**src/rtl/cpu_vec_pkg.sv**
```systemverilog
// cpu_vec_pkg: shared vector-path widths and vector sequencer state encoding
package cpu_vec_pkg;
    localparam int LANE_W = 16;
    localparam int VEC_W = 128;
    localparam int BEATS_DEFAULT = 8;
    typedef enum logic [2:0] {IDLE, LOAD, LOAD_DRAIN, STORE, DONE} vseq_state_t;
endpackage

```
**src/rtl/vector_memory_sequencer.sv**
```systemverilog
// vector_memory_sequencer: splits 128-bit vector loads/stores into 16-bit beats on the data memory port
module vector_memory_sequencer
    import cpu_vec_pkg::*;
#(
    parameter int BEATS = BEATS_DEFAULT
) (
    input  logic              clk,
    input  logic              reset,
    input  logic              start_load,
    input  logic              start_store,
    input  logic              flush,
    input  logic [LANE_W-1:0] base_addr,
    input  logic [VEC_W-1:0]  store_vector,
    input  logic [LANE_W-1:0] mem_rdata,
    output logic [LANE_W-1:0] mem_addr,
    output logic              mem_we,
    output logic [LANE_W-1:0] mem_wdata,
    output logic              stall,
    output logic              busy,
    output logic              done,
    output logic [VEC_W-1:0]  vector_out,
    output logic              err
);
    localparam int CNT_W = (BEATS > 1) ? $clog2(BEATS) : 1;
    localparam logic [CNT_W-1:0] LAST = CNT_W'(BEATS - 1);

    vseq_state_t       state;
    logic [CNT_W-1:0]  cnt;
    logic [CNT_W-1:0]  cap_idx;
    logic              cap_vld;
    logic [LANE_W-1:0] base_q;
    logic [VEC_W-1:0]  vec_q;
    logic              ready;
    logic              accept;
    logic              xfer;

    assign ready     = state == IDLE || state == DONE;
    assign accept    = ready && (start_load || start_store) && !flush;
    assign busy      = !ready;
    assign xfer      = state == LOAD || state == STORE;
    // the request term is combinational, so it must not leak out while reset is held
    assign stall     = (accept && reset) || busy;
    assign done      = state == DONE;
    assign mem_addr  = xfer ? base_q + LANE_W'(cnt) : '0;
    assign mem_we    = state == STORE && !flush;
    assign mem_wdata = state == STORE ? vec_q[cnt*LANE_W +: LANE_W] : '0;

    always_ff @(posedge clk or negedge reset) begin
        if (!reset) begin
            state      <= IDLE;
            cnt        <= '0;
            cap_idx    <= '0;
            cap_vld    <= 1'b0;
            base_q     <= '0;
            vec_q      <= '0;
            vector_out <= '0;
            err        <= 1'b0;
        end else begin
            err     <= accept && start_load && start_store;
            // read data lags the issued address by one cycle, so the lane index is delayed to match
            cap_vld <= state == LOAD && !flush;
            cap_idx <= cnt;
            if (cap_vld)
                vector_out[cap_idx*LANE_W +: LANE_W] <= mem_rdata;
            if (flush) begin
                state <= IDLE;
            end else if (accept) begin
                state  <= start_load ? LOAD : STORE;
                cnt    <= '0;
                base_q <= base_addr;
                vec_q  <= store_vector;
            end else begin
                case (state)
                    LOAD: begin
                        cnt   <= cnt + 1'b1;
                        state <= cnt == LAST ? LOAD_DRAIN : LOAD;
                    end
                    LOAD_DRAIN: state <= DONE;
                    STORE: begin
                        cnt   <= cnt + 1'b1;
                        state <= cnt == LAST ? DONE : STORE;
                    end
                    default: state <= IDLE;
                endcase
            end
        end
    end
endmodule

```
**config.mk**
```make
export PLATFORM = ihp-sg13g2
export DESIGN_NAME = vector_memory_sequencer
export DESIGN_NICKNAME = d
export VERILOG_FILES = /design/src/rtl/cpu_vec_pkg.sv /design/src/rtl/vector_memory_sequencer.sv
export SDC_FILE = /design/constraint.sdc
export NUM_CORES = 1
export LEC_CHECK = 0
export BUFFER_PORTS_ARGS = -buffer_cell sg13g2_buf_2
export CORE_MARGIN = 25
export CORE_UTILIZATION = 59
export CTS_BUF_LIST = sg13g2_buf_8
export DETAILED_ROUTE_END_ITERATION = 16
export GPL_TIMING_DRIVEN = 0
export HOLD_SLACK_MARGIN = 0.15
export PLACE_DENSITY = 0.89
export SETUP_SLACK_MARGIN = 0.4
export SYNTH_ARGS = -nofsm -noshare
export SYNTH_HDL_FRONTEND = slang
export SYNTH_SLANG_ARGS = --single-unit
```
**constraint.sdc**
```tcl
create_clock -name clk -period 2.37 [get_ports clk]
set_input_delay 0.237 -clock clk [delete_from_list [all_inputs] [get_ports clk]]
set_output_delay 0.237 -clock clk [all_outputs]
set_load 0.1 [all_outputs]
```
==> flow_summary.toml <==
[grt]
grt_pass1_vias = 10120
grt-ovfl-total = 0
grt_antenna_before_repair = 0
grt_pass1_wl_mm = 90.84
grt_max_degree = 9
grtUsageTotal_pct = 13.31

[floorplan]
die_y_um = 247.7
design.die.area_um2 = 61380
core.rowCount = 51
core_um2 = 38030
start_util_pct = 60.66
tapCellCount = 0
ios = 330
die_w_um = 247.7

[sta]
slew_headroom_pct = 86.02
finalSetupViolations = 0
hold_violations = 0
min_period_over_period_pct = 79.53
whs_ps = 168.6
clock_skew_ps = 6.781
finalSetupTns_ps = 0
drv_fanout = 0
finalMaxSlewViolations = 0
rsz0062_at_grt = "no"
fin_crit_ps = 1885
max_freq_ghz = 0.5305
tightest_slew_ps = 350.5

[pwr]
p_leak_nw = 816.8
vdd_drop_max_mv = 10.03
power_mw = 18.46
p_per_area_nw_per_um2 = 608.7

[logic_synthesis]
ys.flop_type = "dfrbpq_1"
syn_avg_cell_area_um2 = 27.40
yosys_warnings = 1
synth.net_count = 1007
netlist-cell-type-count = 31
synth_cells = 842
ys_ff_latch = 283
mappedNetlistArea_um2 = 23070
seq_area_frac_synth_pct = 60.09

[layout]
diodes = 0
multi_input_area_um2 = 7847
n_fill_cell = 1151
area_growth_pct = 31.44
postLayoutCoreUtil_pct = 79.73
drive_above_1_share_pct = 30.70
final_nets = 1595
seq_area_um2 = 13860

[placed_design]
hpwl_mm = 44.28
io_buffers = 312
gp_congestion = 0.6146

[worst_setup_path]
critical_path.cell_chain = "buf_8, buf_4, buf_4, buf_8, mux4_1, nand2_1, a21oi_1, buf_8"
cpMostUsedCell = "buf_8"
cp-end-kind = "output port"
required_ps = 2130
startpoint_type = "flop"
slowest_delay_ps = 230
crit_slowest_cell = "dfrbpq_1"
arrival_ps = 1650
crit_type = "reg -> out"
crit_path_max_fanout = 8

[cts]
h-tree-depth = 3
cts_num_sinks = 283
cts_buffer_depth = 3
cts_setup_buffers = 0
cts_tree = "done"
clk_latency_ps = 280
cts_made_buffers = 45
cts_root_buf = "buf_8"
clkTransAtPathRegs_ps = 30

[detailed_routing]
viasPerCell = 6.808
firstDrtPassIters = 4
ant_nets = 0
drc_errors = 0
drt-initial-drc-count = 799
vias = 9756
wl_per_cell_um = 45.47
totalWireLength_mm = 65.16

[run]
drv_cap = 0

[worst_hold_path]
worstHoldPathType = "in -> reg"

[outcome]
status = "complete, no violations"
per-stage QoR:
step / worst slack, ps / std cells / area, um^2
after detailed placement: 197.4 / 1246 / 26570
after floorplan: 745.5 / 842 / 23070
after global placement: -1594 / 1154 / 25900
after CTS: 395.7 / 1430 / 30020
after global routing: 374.0 / 1433 / 30320
final: 485.0 / 1433 / 30320
registers in the layout, indices dropped and copies added (netlist names):
register	flops
vector_out	128
base_q	16
cap_idx	3
cnt	3
cap_vld	1
err	1
state	3
vec_q	128
cell families after synthesis:
group | count (synthesis) | share of synthesized area (%)
mux | 308 | 26.99
flops | 283 | 60.09
simple gates | 115 | 4.742
buf+inv | 87 | 5.985
compound gates | 41 | 1.683
xor+xnor | 8 | 0.5033
power by group:
part | internal, mW | switching, mW
Clock | 1.53 | 1.24
Sequential | 8.44 | 0.655
Combinational | 2.20 | 4.39
worst max-delay path: cells and delay by family, from the launching register on:
| kind | cells | cell delay, ps |
|---|---|---|
| buf+inv | 5 | 650 |
| flops | 1 | 230 |
| mux | 1 | 200 |
| compound gates | 1 | 170 |
| simple gates | 1 | 110 |
path summary, 6_finish.rpt:
kind,end,from,slack (ps),cells past startpoint
min in group asynchronous,vec_q[127]$_DFFE_PN0P_,reset,550,3
max in group asynchronous,vec_q[9]$_DFFE_PN0P_,reset,1090,6
setup reg to reg,vec_q[98]$_DFFE_PN0P_,state[1]$_DFF_PN0_,710,9
hold / removal,vec_q[18]$_DFFE_PN0P_,store_vector[18],170,2
setup / recovery,mem_wdata[10],cnt[2]$_DFFE_PN0P_,490,8
hold reg to reg,cap_idx[1]$_DFF_PN0_,cnt[1]$_DFFE_PN0P_,230,0
layer usage:
metal / wire length (um) / vias up / global-route usage (%)
Metal1: - / 4463 / -
Metal2: 33570 / 4905 / 33.19
Metal3: 28460 / 386 / 20.74
Metal4: 3126 / 2 / 0.6747
Metal5: 0 / - / 0
cell type report:
cell class / instances / share of cell area (%)
Timing Repair Buffer: 541 / 20.00
Clock buffer: 49 / 3.812
Buffer: 80 / 4.428
Sequential cell: 283 / 45.72
Multi-Input combinational cell: 472 / 25.88
Clock inverter: 1 / 0.03590
Inverter: 7 / 0.1257
synth_stat cells, types with 10 or more instances:
cell / number / area share (%)
dfrbpq_1: 283 / 60
mux2_1: 276 / 22
mux4_1: 32 / 5.3
a21oi_1: 26 / 1.0
buf_1: 26 / 0.82
nand2_1: 24 / 0.76
buf_4: 18 / 1.1
nand2b_1: 18 / 0.71
nor2_1: 16 / 0.50
buf_8: 14 / 1.4
buf_2: 12 / 0.47
o21ai_1: 11 / 0.43
buf_16: 10 / 2.0
timing repair:
item / CTS / global route
setup endpoints to repair: 68 / 27
gates resized for setup: 24 / 39
hold buffers: 134 / 3
pin swaps: 0 / 0
hold endpoints to repair: 133 / 3
gates cloned: 0 / 0
placed cells by master (no fill, tap or decap), types with 3 or more instances in the layout:
cell | netlist | layout
buf_4 | 18 | 37
nand4_1 | 6 | 6
xnor2_1 | 8 | 8
buf_16 | 10 | 10
a21oi_2 | 0 | 4
a21o_1 | 3 | 3
nand2b_1 | 18 | 18
o21ai_1 | 11 | 11
nand2_1 | 24 | 24
and2_1 | 8 | 8
nor2_1 | 16 | 16
mux2_1 | 276 | 276
buf_8 | 14 | 77
buf_2 | 12 | 303
nor4_2 | 3 | 3
dlygate4sd3_1 | 0 | 137
inv_1 | 7 | 7
or3_1 | 8 | 8
and3_1 | 3 | 3
buf_1 | 26 | 106
a21oi_1 | 26 | 22
dfrbpq_1 | 283 | 283
mux4_1 | 32 | 32
nand3_1 | 8 | 8
or2_1 | 3 | 3
nor3_1 | 7 | 7
Note: power is estimated with default switching activity, not from simulation.
